<file path="src/rtl/mult_pkg.sv">
// ---------------------------------------------------------------------------
// mult_pkg
// Shared definitions for the sequential radix-2 Booth multiplier.
//   - mult_state_t : controller states (IDLE / RUN / DONE)
//   - booth_op_t   : Booth recoding of {Q[0], q_m1} (NOP / ADD / SUB)
//   - booth_decode : maps the two recoding bits onto booth_op_t
// ---------------------------------------------------------------------------
package mult_pkg;

  localparam int MULT_WIDTH_DEF = 32;
  localparam int MULT_CNT_W_DEF = 6;

  localparam logic [1:0] ST_IDLE_ENC = 2'b00;
  localparam logic [1:0] ST_RUN_ENC  = 2'b01;
  localparam logic [1:0] ST_DONE_ENC = 2'b10;

  typedef enum logic [1:0] {
    ST_IDLE = ST_IDLE_ENC,
    ST_RUN  = ST_RUN_ENC,
    ST_DONE = ST_DONE_ENC
  } mult_state_t;

  typedef enum logic [1:0] {
    BOOTH_NOP = 2'b00,
    BOOTH_ADD = 2'b01,
    BOOTH_SUB = 2'b10
  } booth_op_t;

  // 01 -> end of a run of ones: add M; 10 -> start of a run of ones: subtract M.
  function automatic booth_op_t booth_decode(input logic q0, input logic q_m1);
    booth_op_t op;
    case ({q0, q_m1})
      2'b01:   op = BOOTH_ADD;
      2'b10:   op = BOOTH_SUB;
      default: op = BOOTH_NOP;
    endcase
    return op;
  endfunction

endpackage

</file>
<file path="src/rtl/booth_step.sv">
// ---------------------------------------------------------------------------
// booth_step
// One combinational radix-2 Booth iteration: add/subtract M into the
// accumulator according to {qreg[0], q_m1}, then arithmetic-shift the
// concatenation {sum, qreg, q_m1} right by one bit.
// Ports:
//   acc        in  WIDTH+1  current accumulator (signed)
//   mreg       in  WIDTH+1  sign-extended multiplicand
//   qreg       in  WIDTH    current multiplier/low-product register
//   q_m1       in  1        previous multiplier LSB
//   acc_next   out WIDTH+1  accumulator after add and shift
//   qreg_next  out WIDTH    Q register after shift
//   q_m1_next  out 1        bit shifted out of the Q register
// ---------------------------------------------------------------------------
module booth_step
  import mult_pkg::*;
#(
  parameter int WIDTH = MULT_WIDTH_DEF
) (
  input  logic [WIDTH:0]   acc,
  input  logic [WIDTH:0]   mreg,
  input  logic [WIDTH-1:0] qreg,
  input  logic             q_m1,
  output logic [WIDTH:0]   acc_next,
  output logic [WIDTH-1:0] qreg_next,
  output logic             q_m1_next
);

  booth_op_t      op;
  logic [WIDTH:0] sum;

  always_comb begin
    op  = booth_decode(qreg[0], q_m1);
    sum = acc;
    case (op)
      BOOTH_ADD: sum = acc + mreg;
      BOOTH_SUB: sum = acc + (~mreg + 1'b1);
      default:   sum = acc;
    endcase
    // The extra accumulator bit keeps -M representable for M = -2^(WIDTH-1),
    // so replicating sum's MSB is a true arithmetic shift.
    {acc_next, qreg_next, q_m1_next} = {sum[WIDTH], sum, qreg};
  end

endmodule

</file>
<file path="src/rtl/booth_mult_seq.sv">
// ---------------------------------------------------------------------------
// booth_mult_seq
// Iterative radix-2 Booth signed multiplier, one Booth step per clock.
// Optional feature macro: BOOTH_MULT_ZERO_SKIP_EN -- when defined, a start
// with a zero operand jumps straight to DONE with a zero product.
// Ports:
//   clock         in  1      system clock (rising edge)
//   clear         in  1      synchronous active-high reset
//   start         in  1      request, sampled only in IDLE
//   multiplicand  in  WIDTH  signed operand M
//   multiplier    in  WIDTH  signed operand Q
//   busy          out 1      high while iterating (RUN)
//   done          out 1      one-cycle pulse, product valid
//   product_hi    out WIDTH  upper half of the signed product
//   product_lo    out WIDTH  lower half of the signed product
// ---------------------------------------------------------------------------
module booth_mult_seq
  import mult_pkg::*;
#(
  parameter int WIDTH = MULT_WIDTH_DEF,
  parameter int CNT_W = MULT_CNT_W_DEF
) (
  input  logic             clock,
  input  logic             clear,
  input  logic             start,
  input  logic [WIDTH-1:0] multiplicand,
  input  logic [WIDTH-1:0] multiplier,
  output logic             busy,
  output logic             done,
  output logic [WIDTH-1:0] product_hi,
  output logic [WIDTH-1:0] product_lo
);

  localparam logic [CNT_W-1:0] LAST_STEP = CNT_W'(WIDTH - 1);

  mult_state_t      state_reg, state_next;
  logic [WIDTH:0]   acc_reg, mreg_reg;
  logic [WIDTH-1:0] qreg_reg;
  logic             q_m1_reg;
  logic [CNT_W-1:0] count_reg;
  logic [WIDTH-1:0] prod_hi_reg, prod_lo_reg;
  logic             done_reg;

  logic [WIDTH:0]   acc_step;
  logic [WIDTH-1:0] qreg_step;
  logic             q_m1_step;
  logic             zero_op;

  booth_step #(.WIDTH(WIDTH)) u_step (
    .acc       (acc_reg),
    .mreg      (mreg_reg),
    .qreg      (qreg_reg),
    .q_m1      (q_m1_reg),
    .acc_next  (acc_step),
    .qreg_next (qreg_step),
    .q_m1_next (q_m1_step)
  );

`ifdef BOOTH_MULT_ZERO_SKIP_EN
  assign zero_op = (multiplicand == '0) || (multiplier == '0);
`else
  assign zero_op = 1'b0;
`endif

  always_comb begin
    state_next = state_reg;
    case (state_reg)
      ST_IDLE: if (start) state_next = zero_op ? ST_DONE : ST_RUN;
      ST_RUN:  if (count_reg == LAST_STEP) state_next = ST_DONE;
      ST_DONE: state_next = ST_IDLE;
      default: state_next = ST_IDLE;
    endcase
  end

  always_ff @(posedge clock) begin
    if (clear) begin
      state_reg   <= ST_IDLE;
      acc_reg     <= '0;
      mreg_reg    <= '0;
      qreg_reg    <= '0;
      q_m1_reg    <= 1'b0;
      count_reg   <= '0;
      prod_hi_reg <= '0;
      prod_lo_reg <= '0;
      done_reg    <= 1'b0;
    end else begin
      state_reg <= state_next;
      done_reg  <= 1'b0;
      case (state_reg)
        ST_IDLE: begin
          if (start) begin
            acc_reg   <= '0;
            mreg_reg  <= {multiplicand[WIDTH-1], multiplicand};
            // A skipped zero operation reaches DONE with acc/Q cleared,
            // so the normal DONE path publishes a zero product.
            qreg_reg  <= zero_op ? '0 : multiplier;
            q_m1_reg  <= 1'b0;
            count_reg <= '0;
          end
        end
        ST_RUN: begin
          acc_reg   <= acc_step;
          qreg_reg  <= qreg_step;
          q_m1_reg  <= q_m1_step;
          count_reg <= count_reg + 1'b1;
        end
        ST_DONE: begin
          prod_hi_reg <= acc_reg[WIDTH-1:0];
          prod_lo_reg <= qreg_reg;
          done_reg    <= 1'b1;
        end
        default: ;
      endcase
    end
  end

  assign busy       = (state_reg == ST_RUN);
  assign done       = done_reg;
  assign product_hi = prod_hi_reg;
  assign product_lo = prod_lo_reg;

endmodule

</file>
<file path="config.mk">
export PLATFORM = ihp-sg13g2
export DESIGN_NAME = booth_mult_seq
export DESIGN_NICKNAME = d
export VERILOG_FILES = /design/src/rtl/mult_pkg.sv /design/src/rtl/booth_step.sv /design/src/rtl/booth_mult_seq.sv
export SDC_FILE = /design/constraint.sdc
export NUM_CORES = 1
export LEC_CHECK = 0
export BUFFER_PORTS_ARGS = -buffer_cell sg13g2_buf_2
export CORE_ASPECT_RATIO = 1.1
export CORE_UTILIZATION = 40
export CTS_CLUSTER_DIAMETER = 40
export DETAILED_ROUTE_END_ITERATION = 7
export PLACE_DENSITY = 0.58
export SYNTH_ARGS = -nofsm -noshare
export SYNTH_HDL_FRONTEND = slang
export SYNTH_SLANG_ARGS = --single-unit
</file>
<file path="constraint.sdc">
create_clock -name clock -period 2.71 [get_ports clock]
set_clock_uncertainty 0.2 [all_clocks]
set_input_delay 0.1355 -clock clock [delete_from_list [all_inputs] [get_ports clock]]
set_output_delay 0.1355 -clock clock [all_outputs]
set_load 0.02 [all_outputs]
</file>
==> flow_metrics.env, run 1 <==
export IMPL_yosys_area_share_simple_pct=24.7
export IMPL_yosysMostFrequentCell="nand2_1"
export IMPL_diodes=0
export IMPL_gp_congestion=0.528
export IMPL_grt_overflow=0
export IMPL_cts_tree="done"
export IMPL_rsz0062_at_grt="yes"
export IMPL_muxShareOfSynthArea_pct=0.374
export IMPL_cts_sinks=170
export IMPL_syn_to_final_growth_pct=26.5
export IMPL_die_height_microns=269
export IMPL_critPathBufInv=2
export IMPL_ys_ff_latch=170
export IMPL_slowest_stage="a221oi_1"
export IMPL_rows=61
export IMPL_synthFlopType="dfrbpq_1"
export IMPL_drive_above_1_share_pct=12.0
export IMPL_wl_microns=44200
export IMPL_dp_hpwl_microns=33800
export IMPL_violations="max-fanout violations"
export IMPL_grt_pass1_vias=10900
export IMPL_fin_area_sq_um=25200
export IMPL_path_clk_slew_ps=30
export IMPL_synth_area_sq_um=19900
export IMPL_powerDensity_nw_per_um2=280
export IMPL_die_width_microns=248
export IMPL_tapcell_inserted=0
export IMPL_fill_cells=2942
export IMPL_max_freq_ghz=0.387
export IMPL_syn_area_per_cell_sq_um=13.6
export IMPL_path_cells="inv_4 -> a221oi_1 -> a221oi_1 -> or3_2 -> nand3_1 -> nand4_1 -> a21oi_2 -> nor3_2 -> nor4_2 -> a221oi_1 -> a221oi_1 -> buf_1 -> nand3b_1 -> a221oi_1 -> a21oi_1"
export IMPL_postRouteAntennaNets=0
export IMPL_synth_comb_area_leader="simple AND/OR/NAND/NOR gates"
export IMPL_htreeDepth=5
export IMPL_fin_util_pct=51.5
export IMPL_period_share_pct=95.3
export IMPL_crit_family="compound AO/OA/AOI/OAI gates"
export IMPL_end_kind="register"
export IMPL_syn_inst=1461
export IMPL_cap_violations=0
export IMPL_synth_area_leaders="dfrbpq_1 (42%), nand2_1 (9.8%), a21oi_1 (8.0%)"
export IMPL_synth_compound_area_share_pct=19.9
export IMPL_setup_viol=0
export IMPL_portBuffers=132
export IMPL_drtIter0Drc=597
export IMPL_synth_top_area_share_pct=41.9
export IMPL_max_slew_margin_rel_pct=80.1
export IMPL_clk_latency_ps=380
export IMPL_crit_type="register to register"
export IMPL_p_leak_nw=1600
export IMPL_drv_fanout=1
export IMPL_maxSlewViolCount=0
export IMPL_peakVddDrop_mv=6.70
export IMPL_ioPinCount=133
export IMPL_critPathMaxFanout=6
export IMPL_die_area_sq_um=66600
export IMPL_cp_common_cell="a221oi_1"
export IMPL_arrival_ps=2640
export IMPL_start_util_pct=40.7
export IMPL_synthXorXnorAreaFrac_pct=4.52
export IMPL_drc=0
export IMPL_cts_path_max_buffers=3
export IMPL_nets=1971
export IMPL_worstPathRequired_ps=2760
export IMPL_grt_total_usage_pct=8.73
export IMPL_synthTopCellsByCount="nand2_1 (268), a21oi_1 (176), dfrbpq_1 (170), nor2_1 (139), buf_1 (122)"
export IMPL_vias=10700
export IMPL_grt_first_pass_wirelength_microns=69600
export IMPL_worstMarginPinSlew_ps=500
export IMPL_synth_largest_area_cell="dfrbpq_1"
export IMPL_wl_per_cell_microns=23.1
export IMPL_placed_area_sq_um=22100
export IMPL_yosysWarnings=1
export IMPL_outcome="finished with violations"
export IMPL_crit_path_max_incr_delay_ps=290
export IMPL_antenna_found_initial=0
export IMPL_grt_max_degree=17
export IMPL_yosysUniqueCellTypes=38
export IMPL_cts_buffers=49
export IMPL_final_hold_viol_count=0
export IMPL_period_needed_ps=2580
export IMPL_root_buffer="buf_8"
export IMPL_synth_seq_area_share_pct=41.9
export IMPL_startpoint_type="register"
export IMPL_routed_via_density=5.62
export IMPL_drtPass1Iterations=5
export IMPL_reg2reg_slack_ps=130
export IMPL_hp_class="register to register"
export IMPL_core_area_sq_um=48900
metrics by stage:
| step | TNS (ps) | hold WS [ps] | worst slack (ps) | cells | total power [mW] |
|---|---|---|---|---|---|
| floorplan | 0 | 41.3 | 248 | 1630 | 4.17 |
| global placement | 0 | 85.8 | 10.8 | 1764 | 4.35 |
| detailed placement | -40.2 | 89.9 | -40.2 | 1764 | 4.37 |
| CTS | 0 | 78.9 | 1.27 | 1900 | 7.09 |
| global route | -157 | 84.7 | -81.6 | 1912 | 7.34 |
| finish | 0 | 94.3 | 128 | 1912 | 7.06 |
placed cells by master (no fill, tap or decap), types with 17 or more instances in the layout:
cell	synthesis	final
tiehi	1	170
nand3_1	24	24
dfrbpq_1	170	158
a21o_1	17	17
inv_1	73	83
o21ai_1	94	94
a221oi_1	34	34
buf_8	8	33
nand2b_1	48	48
buf_1	122	159
nor2b_1	22	19
nor3_1	39	37
xnor2_1	48	48
nand2_1	268	268
dlygate4sd3_1	0	76
buf_2	14	139
nor2_1	139	137
a22oi_1	69	69
a21oi_1	176	173
power breakdown:
group / internal, mW / switching [mW]
sequential: 3.52 / 0.0697
combinational: 0.367 / 0.477
clock: 1.76 / 0.862
tightest hold or removal path: cells and delay by family, from the launching register on:
family,cells,cell delay [ps]
flops,1,170
compound gates,1,50
simple gates,1,30
what timing repair did:
item / CTS / global route
setup buffers: 1 / 12
endpoints found under the hold margin: 72 / 0
pin swaps: 2 / 27
endpoints found under the setup margin: 1 / 12
hold buffers: 76 / 0
resized for setup: 0 / 34
cell families after synthesis:
family / count (synthesis)
and+or+nand+nor: 605
AOI/OAI and AO/OA: 393
xor gates and xnor gates: 62
other: 1
buffers and inverters: 227
muxes: 3
DFF: 170
layer usage:
metal | vias up | track usage, % | wire (microns)
Metal5 | - | 0 | 10
Metal4 | 2 | 0.0456 | 1430
Metal3 | 231 | 14.0 | 19500
Metal2 | 4773 | 21.6 | 23200
Metal1 | 5736 | - | -
worst paths after layout:
path / start / endpoint / cells past startpoint
hold / removal: product_hi[4] / product_hi[4] / 2
setup reg to reg: acc_reg[2] / acc_reg[31] / 15
setup / recovery: acc_reg[2] / acc_reg[31] / 15
hold reg to reg: product_hi[4] / product_hi[4] / 2
final cells by class:
cell class	count	area (sq um)	area share [%]
Tie cell	170	1230	4.90
Sequential cell	170	8350	33.2
Multi-Input combinational cell	1063	9950	39.5
Clock buffer	49	1500	5.97
Timing Repair Buffer	375	3670	14.6
Clock inverter	10	54.4	0.216
Inverter	75	415	1.65
Note: power is estimated with default switching activity, not from simulation.
==> inputs of run 2 (changes only) <==
CORE_ASPECT_RATIO = 0.9   (was 1.1)
SKIP_LAST_GASP = 1   (was not set)
==> flow_metrics.env, run 2 (same netlist as run 1, synthesis figures left out) <==
export IMPL_final_common_cell="nand2_1"
export IMPL_syn_to_final_growth_pct=26.0
export IMPL_rsz0062_at_grt="yes"
export IMPL_wl_microns=44000
export IMPL_die_area_sq_um=66600
export IMPL_setup_viol=0
export IMPL_ioPinCount=133
export IMPL_period_needed_ps=2550
export IMPL_rows=55
export IMPL_tapcell_inserted=0
export IMPL_violations="max-fanout violations"
export IMPL_nets=1963
export IMPL_max_freq_ghz=0.392
export IMPL_finalHoldWorstSlack_ps=95.6
export IMPL_core_area_sq_um=48800
export IMPL_power_switching_mw=1.42
export IMPL_maxSlewViolCount=0
export IMPL_worstMarginPinSlew_ps=489
export IMPL_grt_metal3_usage_pct=14.3
export IMPL_r2r_start="acc_reg[10]"
export IMPL_fin_util_pct=51.4
export IMPL_wl_per_cell_microns=23.1
export IMPL_die_width_microns=270
export IMPL_pwr_share_comb_pct=12.0
export IMPL_p_leak_nw=1600
export IMPL_start_util_pct=40.8
export IMPL_placed_area_sq_um=22100
export IMPL_r2r_end="acc_reg[29]"
export IMPL_dpl_worst_slack_ps=47.6
export IMPL_crit_end="acc_reg[29]"
export IMPL_fin_area_sq_um=25100
export IMPL_dp_hpwl_microns=33600
export IMPL_cap_violations=0
export IMPL_end_kind="register"
export IMPL_grt_max_degree=17
export IMPL_fin_ws_ps=158
export IMPL_period_share_pct=94.2
export IMPL_grtUsagemetal2_pct=20.7
export IMPL_crit_type="register to register"
export IMPL_powerDensity_nw_per_um2=282
export IMPL_p_clk_share_pct=37.3
export IMPL_path_clk_slew_ps=40
export IMPL_portBuffers=132
export IMPL_root_buffer="buf_8"
export IMPL_drtIter0Drc=467
export IMPL_cts_buffers=49
export IMPL_postRouteAntennaNets=0
export IMPL_worstRegToRegCells=16
export IMPL_layout_common_cells="nand2_1 (268), a21oi_1 (172), tiehi (170)"
export IMPL_peakVddDrop_mv=3.73
export IMPL_htreeDepth=5
export IMPL_startpoint="acc_reg[10]"
export IMPL_diodes=0
export IMPL_hp_class="register to register"
export IMPL_drive_above_1_share_pct=12.2
export IMPL_drc=0
export IMPL_gp_congestion=0.523
export IMPL_cts_path_max_buffers=3
export IMPL_cts_sinks=170
export IMPL_worstPathRequired_ps=2760
export IMPL_routed_via_density=5.59
export IMPL_clk_latency_ps=380
export IMPL_drv_fanout=1
export IMPL_outcome="finished with violations"
export IMPL_grt_total_usage_pct=8.60
export IMPL_grt_metal4_usage_pct=0.0512
export IMPL_drtPass1Iterations=4
export IMPL_finalPower_mw=7.07
export IMPL_grt_first_pass_wirelength_microns=69900
export IMPL_power_internal_mw=5.65
export IMPL_max_slew_margin_rel_pct=80.5
export IMPL_antenna_found_initial=0
export IMPL_vias=10600
export IMPL_pwr_share_seq_pct=50.7
export IMPL_top_usage_layer="Metal2"
export IMPL_grt_pass1_vias=11000
export IMPL_final_hold_viol_count=0
export IMPL_power_switching_share_pct=20.0
export IMPL_critPathMaxFanout=7
export IMPL_arrival_ps=2600
export IMPL_die_height_microns=247
export IMPL_cts_tree="done"
export IMPL_reg2reg_slack_ps=160
export IMPL_grt_overflow=0
export IMPL_startpoint_type="register"
-- run 2: cell count changes in the layout (fill, tap and decap cells not counted), moves of 2 or more --
cell           change
nor2_2             +2
dlygate4sd3_1      -5
dfrbpq_2           -6
inv_2              +2
nor2b_1            +3
nor2_1             -2
dfrbpq_1           +6
buf_2              +9
buf_1             -12
nor2b_2            -3
-- run 2: timing repair --
item / 4_1_cts / 5_1_grt
setup buffers: 0 / 17
hold buffers: 71 / 0
hold endpoints to repair: 75 / 0
setup endpoints to repair: 0 / 17
resized for setup: 0 / 27
-- run 2: layout make-up --
cell class	count	area (sq um)
timing repair buffer	367	3580
clock inverter	10	54.4
clock buffer	49	1500
multi-input combinational	1063	9940
fill	2950	23700
inverter	75	414
sequential	170	8340
tie	170	1230
-- run 2: per-layer routing --
| layer | share of wire (%) | routed length (microns) | vias up |
|---|---|---|---|
| Metal5 | 0 | 0 | - |
| Metal2 | 54 | 23700 | 4782 |
| Metal3 | 45 | 19600 | 122 |
| Metal1 | - | - | 5735 |
| Metal4 | 1.4 | 609 | 0 |
-- run 2: worst min-delay path by stage --
stage          cells past startpoint  slack, ps             end              from
2_1_floorplan                      2         40     mreg_reg[0]   multiplicand[0]
3_3_place_gp                       2         80   product_lo[4]       qreg_reg[4]
3_5_place_dp                       2         90  product_lo[14]      qreg_reg[14]
4_1_cts                            4         70    mreg_reg[20]  multiplicand[20]
5_1_grt                            4         60     mreg_reg[6]   multiplicand[6]
6_report                           2        100  product_hi[11]    product_hi[11]
-- run 2: worst max-delay path: stages, from the launching register on --
cell and delay (ps):
dfrbpq_1 230, nor2b_1 120, o21ai_1 110, a221oi_1 100
nor4_1 250, nand3_1 190, nand4_1 90, a21oi_2 90
nor3_2 170, nor4_2 90, a221oi_1 180, a221oi_1 130
buf_2 120, buf_1 80, xnor2_1 100, a21o_1 130
nand3_1 60
-- run 2: power groups by stage --
stage,clock [mW],sequential [mW],combinational [mW]
finish,2.63,3.58,0.849
global placement,0,3.61,0.740
global route,2.80,3.59,0.943
floorplan,0,3.56,0.612
CTS,2.68,3.58,0.816
detailed placement,0,3.61,0.744
-- run 2: metrics by stage --
stage / TNS (ps) / std cells
2_1_floorplan: 0 / 1630
3_3_place_gp: 0 / 1757
6_report: 0 / 1904
3_5_place_dp: 0 / 1757
5_1_grt: -57.1 / 1904
4_1_cts: 0 / 1887
==> inputs of run 3 (changes only) <==
CTS_CLUSTER_DIAMETER = 80   (was 40)
GPL_TIMING_DRIVEN = 0   (was not set)
==> flow_metrics.env, run 3 (same netlist as run 1, synthesis figures left out) <==
export IMPL_setup_viol=2
export IMPL_nets=2103
export IMPL_htreeDepth=5
export IMPL_cts_path_max_buffers=3
export IMPL_grt_total_usage_pct=10.4
export IMPL_tns_ps=-19.2
export IMPL_syn_to_final_growth_pct=32.7
export IMPL_grt_max_degree=17
export IMPL_rsz0062_at_grt="yes"
export IMPL_powerDensity_nw_per_um2=274
export IMPL_path_clk_slew_ps=30
export IMPL_wl_microns=53000
export IMPL_grt_first_pass_wirelength_microns=81600
export IMPL_drtPass1Iterations=5
export IMPL_dp_hpwl_microns=39900
export IMPL_drive_above_1_share_pct=12.7
export IMPL_postRouteAntennaNets=0
export IMPL_dr_wl_metal3_microns=23500
export IMPL_period_needed_ps=2720
export IMPL_startpoint_type="register"
export IMPL_layout_common_cells="buf_1 (271), nand2_1 (268), a21oi_1 (171)"
export IMPL_violations="max-fanout violations, negative setup slack"
export IMPL_finalHoldWorstSlack_ps=82.6
export IMPL_wl_metal2_microns=27100
export IMPL_die_area_sq_um=66600
export IMPL_max_freq_ghz=0.367
export IMPL_diodes=0
export IMPL_hp_class="primary input to register"
export IMPL_outcome="finished with violations"
export IMPL_period_share_pct=101
export IMPL_finalPower_mw=7.24
export IMPL_die_width_microns=270
export IMPL_maxUsedRoutingLayer="Metal5"
export IMPL_cap_violations=0
export IMPL_fin_ws_ps=-13.8
export IMPL_grt_overflow=0
export IMPL_vias=11600
export IMPL_grt_pass1_vias=11700
export IMPL_maxSlewViolCount=0
export IMPL_core_area_sq_um=48800
export IMPL_arrival_ps=2780
export IMPL_dpl_worst_slack_ps=-382
export IMPL_max_slew_margin_rel_pct=85.6
export IMPL_routed_via_density=5.69
export IMPL_wl_per_cell_microns=25.9
export IMPL_p_leak_nw=1530
export IMPL_portBuffers=130
export IMPL_cts_buffers=49
export IMPL_placed_area_sq_um=23000
export IMPL_antenna_found_initial=0
export IMPL_rows=55
export IMPL_die_height_microns=247
export IMPL_critPathMaxFanout=8
export IMPL_worstPathRequired_ps=2760
export IMPL_drv_fanout=1
export IMPL_ioPinCount=133
export IMPL_final_hold_viol_count=0
export IMPL_tapcell_inserted=0
export IMPL_cts_tree="done"
export IMPL_end_kind="register"
export IMPL_drc=0
export IMPL_peakVddDrop_mv=7.30
export IMPL_cts_sinks=170
export IMPL_fill_cells=2902
export IMPL_fin_area_sq_um=26400
export IMPL_final_common_cell="buf_1"
export IMPL_route_metal4_wl_microns=2350
export IMPL_start_util_pct=40.8
export IMPL_root_buffer="buf_8"
export IMPL_clk_latency_ps=380
export IMPL_crit_type="register to register"
export IMPL_drtIter0Drc=785
export IMPL_worstMarginPinSlew_ps=362
export IMPL_gp_congestion=0.520
## run 3: area by class of cell
cell class	count	area, sq um	area share, %
plain buffers	143	1170	4.44
clock buffers	49	1500	5.70
clock inverters	10	54.4	0.206
inverters	75	412	1.56
multi-input cells	1063	10000	37.9
flip-flops and latches	170	8340	31.6
tie cells	170	1230	4.67
repair buffers	364	3690	14.0
## run 3: metal layers
metal | up-vias | global-route usage, %
Metal5 | - | 0
Metal4 | 3 | 0.339
Metal3 | 345 | 16.8
Metal2 | 5266 | 25.5
Metal1 | 6018 | -
## run 3: report_power, final
group | internal [mW] | total, mW | switching (mW)
Clock | 1.76 | 2.68 | 0.911
Combinational | 0.432 | 1.02 | 0.584
Sequential | 3.51 | 3.54 | 0.0296
Total | 5.71 | 7.24 | 1.53
## run 3: repair_timing
item,in CTS,in global routing
gates resized for setup,39,27
pin swaps,25,36
setup endpoints to repair,13,20
endpoints found under the hold margin,66,0
setup buffers,51,25
hold buffers,68,0
## run 3: metrics by stage
| stage | utilization [%] | instances |
|---|---|---|
| global placement | 45.7 | 1760 |
| floorplan | - | 1630 |
| finish | 54.1 | 2044 |
| detailed placement | 47.2 | 1861 |
| CTS | 53.8 | 2037 |
| global route | 54.1 | 2044 |
## run 3: worst max-delay path: stages, from the launching register on
cell      delay, ps
dfrbpq_1        200
buf_2            90
buf_1           180
nor2b_1          70
o21ai_1         120
a221oi_1        120
nor3_2          190
nand4_1         180
a21oi_2         170
nor3_2          100
buf_2           100
nor4_2          170
nor3_2           70
a221oi_1        140
buf_2           130
buf_1            90
xnor2_1         100
a21o_1          130
nand3_1          60
## run 3: worst paths after layout
| path | start | endpoint | slack [ps] | cells after the start |
|---|---|---|---|---|
| max | acc_reg[11] | acc_reg[29] | -10 | 18 |
| min | start | qreg_reg[8] | 80 | 5 |
| max reg2reg | acc_reg[11] | acc_reg[29] | -10 | 18 |
| min reg2reg | qreg_reg[12] | product_lo[12] | 90 | 2 |
